--- src/rtl/vmem_lane_sequencer.sv ---
// Vector-lane memory sequencer: issues up to NUM_PORTS active lanes per granted cycle in
// ascending lane order, gathers load returns per lane, and pulses done once per request.
module vmem_lane_sequencer #(
  parameter int NUM_LANES = 4,
  parameter int NUM_PORTS = 2,
  parameter int ADDR_W    = 12,
  parameter int DATA_W    = 32,
  parameter int RD_LAT    = 1
) (
  input  logic                          clk,
  input  logic                          rst,
  input  logic                          start,
  input  logic                          is_store,
  input  logic [NUM_LANES-1:0]          lane_mask,
  input  logic [NUM_LANES*ADDR_W-1:0]   lane_addr,
  input  logic [NUM_LANES*DATA_W-1:0]   store_data,
  output logic                          busy,
  output logic                          done,
  output logic [NUM_LANES*DATA_W-1:0]   load_data,
  input  logic                          mem_gnt,
  output logic [NUM_PORTS-1:0]          mem_en,
  output logic [NUM_PORTS-1:0]          mem_we,
  output logic [NUM_PORTS*ADDR_W-1:0]   mem_addr,
  output logic [NUM_PORTS*DATA_W-1:0]   mem_wdata,
  input  logic [NUM_PORTS*DATA_W-1:0]   mem_rdata
);
  localparam int LANE_W = (NUM_LANES > 1) ? $clog2(NUM_LANES) : 1;

  typedef enum logic [1:0] {IDLE, ISSUE, DRAIN, DONE} state_e;

  state_e                        state_q, state_d;
  logic                          store_q;
  logic [NUM_LANES-1:0]          pend_q, pend_d;
  logic [NUM_LANES*ADDR_W-1:0]   addr_q;
  logic [NUM_LANES*DATA_W-1:0]   wdata_q;
  logic [NUM_LANES*DATA_W-1:0]   load_q;
  logic [NUM_PORTS-1:0]          pipe_vld_q  [RD_LAT];
  logic [NUM_PORTS*LANE_W-1:0]   pipe_lane_q [RD_LAT];
  logic [NUM_PORTS*LANE_W-1:0]   issue_lane;
  logic                          accept;
  logic                          pipe_busy;

  assign accept    = (state_q == IDLE) && start;
  assign busy      = (state_q != IDLE);
  assign done      = (state_q == DONE);
  assign load_data = load_q;

  // A pending lane's rank among pending lanes selects its port; ranks beyond the port count wait.
  always_comb begin
    int rank;
    rank       = 0;
    pend_d     = pend_q;
    mem_en     = '0;
    mem_we     = '0;
    mem_addr   = '0;
    mem_wdata  = '0;
    issue_lane = '0;
    if (state_q == ISSUE && mem_gnt) begin
      for (int i = 0; i < NUM_LANES; i++) begin
        if (pend_q[i]) begin
          for (int p = 0; p < NUM_PORTS; p++) begin
            if (rank == p) begin
              mem_en[p]                       = 1'b1;
              mem_we[p]                       = store_q;
              mem_addr[p*ADDR_W +: ADDR_W]    = addr_q[i*ADDR_W +: ADDR_W];
              mem_wdata[p*DATA_W +: DATA_W]   = wdata_q[i*DATA_W +: DATA_W];
              issue_lane[p*LANE_W +: LANE_W]  = LANE_W'(i);
              pend_d[i]                       = 1'b0;
            end
          end
          rank = rank + 1;
        end
      end
    end
  end

  // Entries in the final stage are captured this edge, so only earlier stages hold up DRAIN.
  always_comb begin
    pipe_busy = 1'b0;
    for (int k = 0; k < RD_LAT - 1; k++) begin
      pipe_busy = pipe_busy | (|pipe_vld_q[k]);
    end
  end

  always_comb begin
    state_d = state_q;
    case (state_q)
      IDLE:    if (start) state_d = (lane_mask == '0) ? DONE : ISSUE;
      ISSUE:   if (mem_gnt && pend_d == '0) state_d = store_q ? DONE : DRAIN;
      DRAIN:   if (!pipe_busy) state_d = DONE;
      DONE:    state_d = IDLE;
      default: state_d = IDLE;
    endcase
  end

  always_ff @(posedge clk or posedge rst) begin
    if (rst) begin
      state_q <= IDLE;
    end else begin
      state_q <= state_d;
    end
  end

  always_ff @(posedge clk or posedge rst) begin
    if (rst) begin
      store_q <= 1'b0;
      pend_q  <= '0;
      addr_q  <= '0;
      wdata_q <= '0;
    end else if (accept) begin
      store_q <= is_store;
      pend_q  <= lane_mask;
      addr_q  <= lane_addr;
      wdata_q <= store_data;
    end else begin
      pend_q  <= pend_d;
    end
  end

  always_ff @(posedge clk or posedge rst) begin
    if (rst) begin
      for (int k = 0; k < RD_LAT; k++) begin
        pipe_vld_q[k]  <= '0;
        pipe_lane_q[k] <= '0;
      end
    end else begin
      pipe_vld_q[0]  <= mem_en & ~mem_we;
      pipe_lane_q[0] <= issue_lane;
      for (int k = 1; k < RD_LAT; k++) begin
        pipe_vld_q[k]  <= pipe_vld_q[k-1];
        pipe_lane_q[k] <= pipe_lane_q[k-1];
      end
    end
  end

  always_ff @(posedge clk or posedge rst) begin
    if (rst) begin
      load_q <= '0;
    end else begin
      for (int i = 0; i < NUM_LANES; i++) begin
        if (accept && !is_store && lane_mask[i]) begin
          load_q[i*DATA_W +: DATA_W] <= '0;
        end
        for (int p = 0; p < NUM_PORTS; p++) begin
          if (pipe_vld_q[RD_LAT-1][p] &&
              pipe_lane_q[RD_LAT-1][p*LANE_W +: LANE_W] == LANE_W'(i)) begin
            load_q[i*DATA_W +: DATA_W] <= mem_rdata[p*DATA_W +: DATA_W];
          end
        end
      end
    end
  end

endmodule

--- config.mk ---
export PLATFORM = asap7
export DESIGN_NAME = vmem_lane_sequencer
export DESIGN_NICKNAME = d
export VERILOG_FILES = /design/src/rtl/vmem_lane_sequencer.sv
export SDC_FILE = /design/constraint.sdc
export NUM_CORES = 1
export LEC_CHECK = 0
export ABC_CLOCK_PERIOD_IN_PS = 1000
export BUFFER_PORTS_ARGS = -buffer_cell BUFx2_ASAP7_75t_R
export CAP_MARGIN = 40
export CORE_UTILIZATION = 50
export CORNER = TC
export CTS_BUF_LIST = BUFx2_ASAP7_75t_R
export CTS_CLUSTER_DIAMETER = 25
export DETAILED_ROUTE_END_ITERATION = 16
export PLACE_DENSITY_LB_ADDON = 0.25
export SLEW_MARGIN = 15
export SYNTH_ARGS = -nofsm -noshare
export SYNTH_HDL_FRONTEND = slang
export SYNTH_SLANG_ARGS = --single-unit
--- constraint.sdc ---
# times in ps, capacitances in fF
create_clock -name clk -period 1000 [get_ports clk]
set_clock_uncertainty 20 [all_clocks]
set_input_delay 50 -clock clk [delete_from_list [all_inputs] [get_ports clk]]
set_output_delay 50 -clock clk [all_outputs]
set_load 1 [all_outputs]
# Yosys cells after proc, flatten, opt, wreduce, memory -nomap -nowiden
# Index checks and enable logic that the tools add are counted.
# totals
regBits	317
input_bits	249
output_inout_bits	222
word_cells	148
# classes
n_addsub	2
n_eq_ne	14
muxes	88
bitwise_logic	2
n_reduce_logical	31
# ops
operator	n
$mux W32	24
$mux W64	4
$eq A32 B2 Y1 const B	3
$logic_not A32 Y1	3
$mux W24	4
$mux W12	7
$add A32 B2 Y32 const B	2
$mux W2	15
$mux W1	27
$mux W4	5
$logic_and A1 B1 Y1	16
$eq A2 B2 Y1 const B	6
$reduce_bool A3 Y1	4
$logic_not A4 Y1	2
$pmux W2 S4	1
$eq A2 B1 Y1 const B	3
$logic_not A2 Y1	3
$mux W3	1
$and A2 B2 Y2	1
$ne A2 B1 Y1 const B	1
$ne A2 B2 Y1 const B	1
$not A2 Y2	1
$reduce_and A2 Y1	1
$reduce_bool A2 Y1	1
$logic_not A1 Y1	1

# Depth between registers and ports, before layout
# Gate-level depths: netlist of the first run.
# depth
ltp_word	18
mapped_depth	7
mapped_depth_nobuf	5

# Worst setup path before layout of the first run
# OpenSTA, ideal clock, no wires.
# synth_timing
path_type	register -> output
start	reg pend_q[1]
end	out mem_wdata[39]
arrival_time_ps	298.2
t_required_ps	930.0
setup_slack_ps	631.8
stages_incl_launch_ff	8
n_path_buf	2
cell_sequence	DFFASRHQNx1 FAx1 INVx1 OR3x1 BUFx2 BUFx2 OA222x2 NOR2x1
# synth_via
elab_chain_cells	9
# synth_lines
element	line	rtl
start: declaration	33	logic [NUM_LANES-1:0] pend_q, pend_d;
start signal: assignment	112	pend_q <= lane_mask;
start signal: assignment	116	pend_q <= pend_d;
$mux W32	60	if (pend_q[i]) begin
$mux W32	58	if (state_q == ISSUE && mem_gnt) begin
$add A32 B2 Y32	71	rank = rank + 1;
$mux W32	60	
$mux W32	58	
$eq A32 B2 Y1	62	if (rank == p) begin
$mux W32	62	
$mux W64 *	60	
$mux W64 *	58	
end: declaration	24	output logic [NUM_PORTS*DATA_W-1:0] mem_wdata,
# Every way passes the cells marked *; elsewhere a longest branch is shown, timed or not. The select of a mux whose other input is x is not followed.

# Worst setup path after layout of the first run
# layout_timing
start	reg pend_q[0]
end	out mem_addr[17]
# layout_via
elab_chain_cells	12
# layout_lines
element	line	rtl
$mux W1 *	60	
$mux W32 *	58	
$add A32 B2 Y32	71	
$mux W32	60	
$mux W32	58	
$add A32 B2 Y32	71	
$mux W32	60	
$mux W32	58	
$eq A32 B2 Y1	62	
$mux W12	62	
$mux W24 *	60	
$mux W24 *	58	
end: declaration	23	output logic [NUM_PORTS*ADDR_W-1:0] mem_addr,
# Marked as above.

==> results of run 1 <==
## worst register-to-register path, delay by kind of cell, from the launching register on
kind | cells | stage delay, ps
DFF | 1 | 57
AOI/OAI and AO/OA | 2 | 41
and+or+nand+nor | 2 | 298
buffers and inverters | 4 | 203
## metal layers
metal | wire [um] | share of wire, % | vias to the layer above | GRT usage, %
M7 | 25 | 0.25 | - | 0.135
M5 | 536 | 5.4 | 14 | 4.80
M4 | 1650 | 17 | 559 | 4.82
M6 | 4 | 0.041 | 15 | 0
M2 | 2610 | 26 | 14700 | 33.4
M1 | - | - | 9673 | -
M3 | 5040 | 51 | 3383 | 31.2
## kinds of logic after synthesis
family	Yosys count	share of synthesized area, %
buffers and inverters	320	8.27
AO/OA/AOI/OAI	662	30.2
XOR/XNOR	1	0.0661
adder cells (fa/ha/maj)	1	0.0771
flip-flops	317	45.4
AND/OR/NAND/NOR	470	15.9
other	1	0.0165
## cell usage in the layout (no fill, tap or decap), drive strengths merged
| cell type | instances |
|---|---|
| AND4 | 66 |
| AOI22 | 27 |
| OR2 | 20 |
| OA222 | 17 |
| AOI211 | 1 |
| TIEHI | 317 |
| NAND3 | 1 |
| AND2 | 36 |
| FA | 1 |
| OA22 | 17 |
| AO21 | 25 |
| NAND2 | 208 |
| INV | 156 |
| AND3 | 41 |
| NOR3 | 1 |
| OA33 | 4 |
| OAI21 | 5 |
| NOR2 | 48 |
| BUF | 1777 |
| XNOR2 | 1 |
| OA21 | 235 |
| OR3 | 49 |
| AOI21 | 147 |
| OA211 | 29 |
| DFFASRHQN | 317 |
| OAI22 | 155 |
## worst max-delay path by stage
stage                                           end  cells past startpoint
final                                  mem_addr[17]                      7
after global routing                   mem_addr[17]                      7
after CTS                             mem_wdata[62]                      7
after detailed placement  load_data[49]$_DFFE_PP0P_                      6
after global placement    load_data[53]$_DFFE_PP0P_                      6
after floorplan               addr_q[0]$_DFFE_PP0P_                      1
## per-stage QoR
step                      power [uW]  std cells  setup slack [ps]  hold slack, ps
after floorplan                 1360       2088              51.1            35.0
after global placement          1500       2580               440            36.7
after detailed placement        1510       2583               432            36.7
after CTS                       1880       3218               358           -67.0
after global routing            2060       3869               319           -29.1
final                           2020       3869               341           -16.3
## sequential cells by signal (all words and copies together), names as in the netlist
| signal | count |
|---|---|
| load_data | 128 |
| wdata_q | 128 |
| addr_q | 48 |
| pend_q | 4 |
| pipe_lane_q | 4 |
| pipe_vld_q | 2 |
| state_q | 2 |
| store_q | 1 |
## timing repair
item                                   in CTS  in global routing
endpoints found under the hold margin     353                334
hold buffers                              539                646
setup buffers                               0                  0
## power by group through the flow
| stage | clock, uW | combinational (uW) | sequential (uW) |
|---|---|---|---|
| CTS | 229 | 967 | 681 |
| global route | 246 | 1120 | 697 |
| floorplan | 0 | 688 | 673 |
| finish | 233 | 1090 | 693 |
| global placement | 0 | 808 | 688 |
| detailed placement | 0 | 821 | 690 |
## final cells by class
class / count / area (um2) / area share, %
tie: 317 / 13.9 / 3.46
timing repair buffer: 1689 / 126 / 31.4
sequential: 317 / 120 / 30.0
tap: 168 / 4.90 / 1.22
multi-input combinational: 1134 / 123 / 30.6
inverter: 148 / 6.65 / 1.66
clock buffer: 88 / 6.42 / 1.60
clock inverter: 8 / 0.496 / 0.124
==> results.txt, run 1 <==
After routing the design area is 401 um2. The clock tree buffer depth is 3. Ranked by total cell area, the synthesized netlist is headed by DFFASRHQNx1 (45%), OA21x2 (9.1%), OAI22x1 (8.5%). For the worst setup path, the data required time is 930 ps. The cell that appears most often on the critical path is BUFx3. Summed over all nets, the half-perimeter wirelength after detailed placement is 5120 um. The instance count of the mapped netlist came out at 1772. The core utilization of the finished layout is 77.0%. The hold-critical path depth came out at 5. The CTS sink count came out at 317. The static leakage power is 0.320 uW. In this run the horizontal extent of the chip is 25.0 um. Grouping stages by cell kind, the critical path spends the most delay in buffers and inverters. The flip-flop and latch count after synthesis came out at 317. After synthesis the cells add up to 265 um2. The mean cell area of the mapped netlist is 0.149 um2.

At the end of routability-driven placement, the weighted congestion stood at 0.591. The end point of the worst hold path is addr_q[17]$_DFFE_PP0P_. Of the total power, the share spent switching nets is 40.1%.

The fraction of power consumed by sequential logic is 34.4%. Dividing the final minimum period by the clock period gives 65.9%. The core footprint is 521 um2.

The top cell type by area accounts for 45.4% of the synthesized area. From synthesis to final layout, the design area changed by 51.4%. The overall die area came out at 625 um2. The power per unit of standard cell area is 5030 nW/um2. The first global-routing pass estimated 12000 um of wire.

The time the worst path needs with I/O delays and setup is 659 ps. The beginning of the worst hold path is lane_addr[17]. STA classifies the critical path startpoint as a register. The worst register-to-register path begins at pipe_lane_q[2]$_DFF_PP0_. Setup violations remaining at the end of the flow were counted as 0. For this run, the number of Yosys warnings is 1.

The critical path is of the reg -> out type. The total count of hold-check failures in the final report came out at 99. The highest ir drop seen on vdd is 1.93 mV. The final wirelength came out at 9870 um. The total global-route track usage is 15.1%. The clock network power share is 11.6%.

The worst register-to-register path ends at load_data[53]$_DFFE_PP0P_. The largest net degree at the start of global routing is 167. The distinct cell type count after synthesis is 31. The relative contribution of combinational cells to total power came out at 54.1%.

The H-tree depth came out at 2. The repair_antennas step left the layout with diodes totalling 0. The number of buffers added by the clock tree synthesis step is 57. Input and output buffers added on the ports amount to 470. The overall overflow remaining after global route is 0. The number of buffers and inverters on the critical path is 3. The flow ran to the end, but the final reports show violations. The number of design-rule violations left by the first detailed-router iteration is 647.

For this design the total switching power over the nets is 809 uW. The layout net count came out at 3914. The tree is rooted in a BUFx2. The final hold slack is -16.3 ps. The site row count is 84. The first detailed-routing pass ran for 4 iterations. After detailed routing, the average wire length per cell comes to 2.55 um. On the critical path, the stage with the largest delay is an instance of FAx1. The number of global-route vias before repair came out at 22200. The slew at the pin with the worst max-slew slack is 335 ps. In this run, post-CTS repair resized a total of 0 instances.

For the worst-skew pair, the clock arrives at the later sink with an insertion delay of 114 ps. The number of cells on the worst reg-to-reg path is 8. Of the cells placed in the final design, the portion with a size suffix greater than 1 is 58.1%. The kind of end point of the critical path is an output port. The number of top-level pins is 471.

The async set-or-reset flop fraction in the synthesized netlist is 100%. The initial utilization of the core area, before any placement, comes to 50.9%. The most numerous cell in the Yosys netlist is DFFASRHQNx1. Walking the worst path, the cells encountered are BUFx3 -> FAx1 -> AND3x1 -> BUFx3 -> NAND2x1 -> OA211x2 -> BUFx2. In this run the tightest slew margin relative to its limit is -4.63%. The fmax came out at 1520 MHz.

The total negative slack for setup checks is 0 ps. The worst setup path startpoint is pend_q[0]$_DFF_PP0_. The portion of the post-synthesis area used by sequential elements came out at 45.4%.

Counting the fill cells in the layout gives 2054. The placement-stage cell area came out at 306 um2. The count of pins over their slew limit is 57. The stage delay of the slowest cell on the critical path came out at 88 ps. The number of nets with antenna violations after routing is 0. The reported max-cap violation count is 0. Counting instances in the post-synthesis netlist gives the leading cell types as DFFASRHQNx1 (317), OA21x2 (235), NAND2x1 (208). The commonest register cell after synthesis is DFFASRHQNx1. The design internal power came out at 1210 uW.

The clock tree from TritonCTS is done. The via-per-instance ratio came out at 7.34. The checks that failed: hold timing, slew limit.

After detailed routing, the number of remaining DRC violations is 0. The worst hold-check path type is in -> reg. The height of the chip came out at 25.0 um. Data arrives at the worst endpoint at 589 ps. The clock-pin slew reported for the worst setup and hold paths after clock tree synthesis is 29 ps. The largest fanout on the critical path is 54. The reg2reg setup slack came out at 362 ps.

The post-synthesis cell type with the largest combined area is DFFASRHQNx1. Summing over every cut layer, the via total after detailed routing is 28400. Setup repair after global routing left no endpoint under its margin.
No activity file was read; power rests on OpenSTA's default activity.
==> run 2: changes to the inputs <==
--- a/config.mk
+++ b/config.mk
@@ -5,7 +5,7 @@
 export SDC_FILE = /design/constraint.sdc
 export NUM_CORES = 1
 export LEC_CHECK = 0
-export ABC_CLOCK_PERIOD_IN_PS = 1000
+export ABC_CLOCK_PERIOD_IN_PS = 610
 export BUFFER_PORTS_ARGS = -buffer_cell BUFx2_ASAP7_75t_R
 export CAP_MARGIN = 40
 export CORE_UTILIZATION = 50
==> constraint.sdc (replaced) <==
# times in ps, capacitances in fF
create_clock -name clk -period 610 [get_ports clk]
set_clock_uncertainty 20 [all_clocks]
set_input_delay 30.5 -clock clk [delete_from_list [all_inputs] [get_ports clk]]
set_output_delay 30.5 -clock clk [all_outputs]
set_load 1 [all_outputs]
==> run 2 against run 1 <==
  * The run ends with hold timing unresolved
  * Hold slack got worse by 24 ps
  * Final cell count is 0.26% higher
  * Global-route usage is essentially flat
  * Clock-buffer cell count unchanged
  * Clock power grew 68%
  * Register-to-register slack got worse by 230 ps
  * Critical path depth unchanged
  * Via count barely moved
  * Utilization grew 0.23 points
==> results.txt, run 2 (synthesized netlist as in run 1, its figures left out) <==
The overall overflow remaining after global route is 0 (unchanged). The core footprint came out at 521 um2 (unchanged). Compared with the post-synthesis result, the final layout area differs by 51.8%. The number of buffers added by the clock tree synthesis step is 57 (unchanged). The number of top-level pins came out at 471 (unchanged). The via-per-instance ratio came out at 7.31 (-0.34%). The power per unit of standard cell area came out at 8230 nW/um2 (+64%). The final wirelength came to 9810 um (-0.64%). The flow ran to the end, but the final reports show violations. The count of pins over their slew limit is 0 (-100%).

The cell at the root of the clock tree is BUFx2. The summed area of non-filler cells in the final layout came out at 402 um2 (+0.29%). The min-delay analysis places its worst path in the category in -> reg. The fraction of layout cells with a size suffix above 1 is 58.2% (+0.11 points). Leaving out fill and tap cells, the most frequent cells in the layout are BUFx2 (1745), DFFASRHQNx1 (317), TIEHIx1 (317). The total global-route track usage is 15.2% (+0.034 points). In this run the critical register-to-register path is launched from pipe_lane_q[2]$_DFF_PP0_. The most critical setup path has its startpoint at pend_q[0]$_DFF_PP0_. The clock-pin slew reported for the worst setup and hold paths after clock tree synthesis is 33 ps (+5 ps). The clock tree buffer depth is 3 (unchanged). The beginning of the worst hold path is lane_addr[32]. The height of the chip is 25.0 um (unchanged). The final-report setup violation count is 0 (unchanged).

The sum of internal, switching and leakage power is 3310 uW (+64%). The final hold slack came out at -40.3 ps (-24.0 ps). The number of global-route vias before repair is 22200 (+0.13%).

The largest net degree at the start of global routing is 157 (-6.0%). The initial standard-cell utilization of the core came to 50.9% (unchanged). The highest ir drop seen on vdd is 4.65 mV (+140%). The number of remaining DRC errors came out at 0 (unchanged).

The number of detailed-route iterations in the first pass is 4 (unchanged). The number of vias after detailed routing is 28400 (-0.081%). The overall die area came out at 625 um2 (unchanged). The routed wire length on M3 came to 4990 um (-1.0%). The detailed-placement wirelength estimate is 5210 um (+1.6%). The most common cell after layout, fill and taps aside is BUFx2. The final reports fail on hold timing. The time the worst path needs with I/O delays and setup came out at 590 ps.

The critical path in this run is classified as reg -> out. The total count of hold-check failures in the final report is 169 (+71%). The core utilization of the finished layout was 77.2% (+0.23 points). The relative max-transition margin is 12.1% (+17 points). The reg2reg setup slack came to 134 ps (-227 ps). The reported max-cap violation count is 0 (unchanged).

The width of the die is 25.0 um (unchanged). The number of nets with antenna violations after routing is 0 (unchanged). The fmax came out at 1690 MHz. The placement-stage cell area is 307 um2 (+0.25%). The final antenna diode count came out at 0 (unchanged). The routability congestion estimate from global placement was 0.579 (-2.0%). The count of buffers inserted at the top-level ports came to 470 (unchanged). TritonCTS built the clock tree. The CTS sink count came out at 317 (unchanged). The slew at the pin with the worst max-slew slack was 281 ps (-53.7 ps). The wire length per cell came out at 2.53 um (-0.89%). The site row count is 84 (unchanged).

The first-pass GRT wire length came to 12100 um (+0.39%). The worst setup path is launched from a register. The number of design-rule violations left by the first detailed-router iteration is 669 (+3.4%). The static leakage power is 0.322 uW (+0.57%). The H-tree depth came to 2 (unchanged). The data required time at the worst endpoint is 560 ps (-371 ps).

The layout net count is 3922 (+0.20%). The amount of wire on M4 after detailed routing came out at 1630 um (-0.85%). STA classifies the critical path endpoint as an output port. The M2 wire length came out at 2550 um (-2.3%). The period utilization is 96.7%. The worst-skew pair later-pin latency is 119 ps (+4 ps). The data arrival time of the critical path came out at 540 ps (-49 ps). The largest fanout on the critical path came to 47 (-13%).
==> run 2: power by group <==
| part | leakage [uW] | total [uW] | switching [uW] | internal [uW] |
|---|---|---|---|---|
| registers | 0.0543 | 1140 | 258 | 881 |
| clock network | 0.00659 | 391 | 244 | 146 |
| logic | 0.261 | 1780 | 821 | 959 |
| total | 0.322 | 3310 | 1320 | 1990 |
==> run 2: final cells by class <==
cell class / count / area, um2
timing repair buffer: 1697 / 127
multi-input combinational: 1134 / 123
sequential: 317 / 120
fill: 2050 / 119
tie: 317 / 13.9
inverter: 148 / 6.71
clock buffer: 88 / 6.42
tap: 168 / 4.90
clock inverter: 10 / 0.627
==> run 2: path summary, 6_finish.rpt <==
path | end | depth (start not counted)
max in group asynchronous | load_data[49]$_DFFE_PP0P_ | 11
worst max-delay path | mem_wdata[54] | 7
min in group asynchronous | load_data[89]$_DFFE_PP0P_ | 9
worst min register to register | load_data[124]$_DFFE_PP0P_ | 1
worst min-delay path | addr_q[32]$_DFFE_PP0P_ | 5
worst max register to register | load_data[46]$_DFFE_PP0P_ | 9
==> run 2: metrics by stage <==
step	worst slack, ps	instances	hold slack (ps)	setup TNS (ps)
floorplan	128	2088	15.7	0
global route	-4.61	3879	-53.2	-22.0
detailed placement	172	2589	35.6	0
CTS	43.5	3225	-87.6	0
finish	19.9	3879	-40.3	0
global placement	181	2587	36.1	0
==> run 2: routing by layer <==
metal,vias up,GRT usage (%),share of wire [%]
M6,4,0,0.010
M4,630,5.10,17
M5,6,4.91,6.3
M1,9690,-,-
M7,-,0.0992,0.051
M3,3348,31.6,51
M2,14700,32.8,26
==> run 2: critical path, stage by stage (launching register included) <==
cell,delay (ps)
DFFASRHQNx1,63
BUFx3,43
FAx1,79
AND3x1,60
BUFx6f,43
NAND2x1,18
OA211x2,41
BUFx2,21
==> run 2: timing repair <==
action                                 4_1_cts  5_1_grt
setup buffers                                0        0
hold buffers                               538      650
endpoints found under the hold margin      449      314
==> run 3: changes to the inputs <==
--- a/config.mk
+++ b/config.mk
@@ -8,6 +8,7 @@
 export ABC_CLOCK_PERIOD_IN_PS = 610
 export BUFFER_PORTS_ARGS = -buffer_cell BUFx2_ASAP7_75t_R
 export CAP_MARGIN = 40
+export CORE_ASPECT_RATIO = 1.25
 export CORE_UTILIZATION = 50
 export CORNER = TC
 export CTS_BUF_LIST = BUFx2_ASAP7_75t_R
==> run 3 against run 2 <==
  * The flow still finishes with violations (hold timing)
  * Die area is essentially flat
  * Hold slack better by 8.3 ps
  * Clock-buffer cell count down 13
  * Register-to-register slack improved by 7 ps
  * Sequential share of layout area fell by 0.090 points
  * Fmax rose by 1.3%
  * Sequential cell count did not move
  * First-iteration DRC count is 23% higher
  * Cell area up 0.30%
  * Non-clock buffer count grew 7
  * Via count up 0.43%
==> results.txt, run 3 (synthesized netlist as in run 1, its figures left out) <==
The time the worst path needs with I/O delays and setup came out at 582 ps (-7.62 ps). The total negative slack for setup checks came out at 0 ps (unchanged). The cell at the root of the clock tree is BUFx2. The number of buffers added by the clock tree synthesis step is 56 (-1.8%). The routability congestion estimate from global placement came out at 0.584 (+0.86%). The reported max-cap violation count came out at 0 (unchanged). Setup repair after global routing left no endpoint under its margin. The relative contribution of combinational cells to total power came out at 53.8% (about the same).

The worst hold-check path type is in -> reg. The H-tree depth came to 2 (unchanged). The sum of internal, switching and leakage power is 3310 uW (about the same). The flip-flop and latch area came out at 120 um2 (unchanged). The fraction of power consumed by sequential logic came to 34.6% (+0.2 points). The largest fanout on the critical path was 54 (+15%). The fraction of layout cells with a size suffix above 1 was 58.3% (+0.11 points). The wire length per cell is 2.55 um (+0.72%). The count of buffers inserted at the top-level ports came out at 470 (unchanged). The placement-stage cell area is 306 um2 (-0.17%). The final hold slack came to -32.1 ps (+8.26 ps). The number of cells in the design after placement is 2603 (+0.54%). The worst-skew pair later-pin latency came out at 110 ps (-9 ps). The final wirelength is 9950 um (+1.5%).

The worst setup path is of the reg -> out kind. The core footprint came out at 521 um2 (about the same). The hold-critical path depth is 5 (unchanged). The CTS sink count came out at 317 (unchanged). The layer flagged by global routing as most heavily used is M2. The number of design-rule violations left by the first detailed-router iteration is 826 (+23%). The cell depth of the worst setup path came to 6 (-1). The count of pins over their slew limit was 0 (unchanged). The static leakage power is 0.323 uW (+0.39%). The net switching power came out at 1340 uW (+1.1%). The relative max-transition margin came out at 2.90% (-9.2 points). The total global-route track usage is 15.6% (+0.44 points).

The overall die area is 626 um2 (about the same). The flow ran to the end, but the final reports show violations. The number of detailed-route iterations in the first pass came out at 4 (unchanged).

The area growth from synthesis to final layout came out at 52.3%. The design internal power came to 1970 uW (-0.86%). The critical path buffer and inverter count came out at 2 (-1). The worst setup path is launched from a register. The layout net count is 3928 (+0.15%).

The clock-pin slew reported for the worst setup and hold paths after clock tree synthesis came out at 31 ps (-2 ps). The period utilization was 95.5% (-1.2 points). The data required time at the worst endpoint is 560 ps (about the same). Traced cell by cell, the critical path runs through FAx1 -> AND3x1 -> BUFx3 -> NAND2x1 -> OA211x2 -> BUFx2. The global routing usage on M3 came to 33.2% (+1.6 points). The total count of hold-check failures in the final report came to 150 (-11%). The summed area of non-filler cells in the final layout was 403 um2 (+0.30%). The site row count came out at 94 (+12%).

The cell with the largest stage delay on the worst path is DFFASRHQNx1. The number of remaining DRC errors came out at 0 (unchanged). The critical path's top delay family is flip-flops. The slew at the pin with the worst max-slew slack came out at 311 ps (+29.6 ps). The stage delay of the slowest cell on the critical path came out at 110 ps (+32 ps). The initial standard-cell utilization of the core is 50.8% (about the same). The data arrival time of the critical path came out at 532 ps (-8 ps). The detailed-placement wirelength estimate is 5250 um (+0.77%). The largest net degree at the start of global routing is 159 (+1.3%). The clock network power share came out at 11.6% (-0.2 points). The overall overflow remaining after global route is 0 (unchanged).

The number of vias after detailed routing is 28500 (+0.43%). In the layout the commonest cells are BUFx2 (1742), DFFASRHQNx1 (317), TIEHIx1 (317). The highest ir drop seen on vdd was 3.80 mV (-18%). The power per unit of standard cell area is 8200 nW/um2 (-0.37%). STA classifies the critical path endpoint as an output port. Leaving out fill and tap cells, the most frequent cell in the layout is BUFx2. The fmax was 1720 MHz (+1.3%). The number of fillers in the final layout was 2071 (+1.0%). The number of global-route vias before repair came out at 22400 (+1.0%).

The number of buffers inserted to repair setup after CTS is 0 (unchanged). The number of top-level pins is 471 (unchanged). The final-report setup violation count came to 0 (unchanged). The clock tree from TritonCTS is done.

The height of the chip came out at 27.7 um (+11%). The footprint of the multi-input gates came out at 123 um2 (unchanged). The via-per-instance ratio is 7.29 (-0.34%).

The final antenna diode count is 0 (unchanged). The first-pass GRT wire length is 12500 um (+3.4%). The M4 routing resource usage after global routing is 5.54% (+0.44 points). The net switching fraction of the power came out at 40.5% (+0.48 points). The width of the die is 22.6 um (-9.7%). The checks that failed: hold timing. The number of nets with antenna violations after routing is 0 (unchanged). The post-layout instance count excluding filler cells came to 3909 (+0.77%). The clock tree buffer depth is 3 (unchanged).

The M2 routing resource usage after global routing came out at 33.8% (+1.1 points). The number of cell instances on the worst register-to-register path is 6 (-3).
run 3: cell count changes in the layout (fill, tap and decap cells not counted), sizes merged:
| cell | before | now |
|---|---|---|
| BUF | 1785 | 1779 |
| INV | 158 | 174 |
run 3: metal layers:
| metal | vias to the layer above | wire length (um) |
|---|---|---|
| M1 | 9706 | - |
| M2 | 14800 | 2610 |
| M3 | 3503 | 5180 |
| M4 | 459 | 1700 |
| M5 | 0 | 453 |
| M6 | 0 | 0 |
| M7 | - | 0 |
run 3: timing repair:
| item | 4_1_cts | 5_1_grt |
|---|---|---|
| endpoints found under the setup margin | 0 | 1 |
| hold buffers | 544 | 654 |
| endpoints found under the hold margin | 448 | 512 |
| gates resized for setup | 0 | 1 |
run 3: path summary, 6_finish.rpt:
| path | slack [ps] | endpoint | from |
|---|---|---|---|
| min in group asynchronous | 19 | wdata_q[12]$_DFFE_PP0P_ | rst |
| worst min register to register | 37 | load_data[119]$_DFFE_PP0P_ | load_data[119]$_DFFE_PP0P_ |
| worst max register to register | 141 | wdata_q[69]$_DFFE_PP0P_ | state_q[0]$_DFFE_PP0P_ |
| max in group asynchronous | 469 | load_data[14]$_DFFE_PP0P_ | rst |
| worst max-delay path | 28 | mem_wdata[52] | pend_q[0]$_DFF_PP0_ |
| worst min-delay path | -32 | addr_q[38]$_DFFE_PP0P_ | lane_addr[38] |
run 3: power groups by stage:
stage               logic (uW)  registers [uW]  clock network (uW)
global placement          1320            1140                   0
detailed placement        1340            1140                   0
finish                    1780            1140                 382
floorplan                 1130            1100                   0
CTS                       1580            1130                 373
global route              1830            1150                 402
run 3: layout make-up:
type                            instances  area share (%)
Clock buffer                           75            1.36
Clock inverter                         26           0.383
Inverter                              148            1.67
Multi-Input combinational cell       1134            30.4
Sequential cell                       317            29.8
Tap cell                              188            1.36
Tie cell                              317            3.44
Timing Repair Buffer                 1704            31.6
run 3: worst reg2reg max path, stage delays in order, from the launching register on:
cell	delay (ps)
DFFASRHQNx1	96
NAND3x1	41
BUFx6f	39
BUFx10	86
BUFx24	67
OA21x2	81
BUFx2	20
run 3: stage by stage:
| step | hold slack (ps) | util, % | setup WS [ps] |
|---|---|---|---|
| 6_report | -32.1 | 77.4 | 27.5 |
| 5_1_grt | -47.3 | 77.4 | 0.563 |
| 4_1_cts | -81.0 | 67.8 | 12.2 |
| 3_5_place_dp | 36.5 | 58.8 | 144 |
| 3_3_place_gp | 36.0 | 58.8 | 150 |
| 2_1_floorplan | 15.7 | - | 128 |
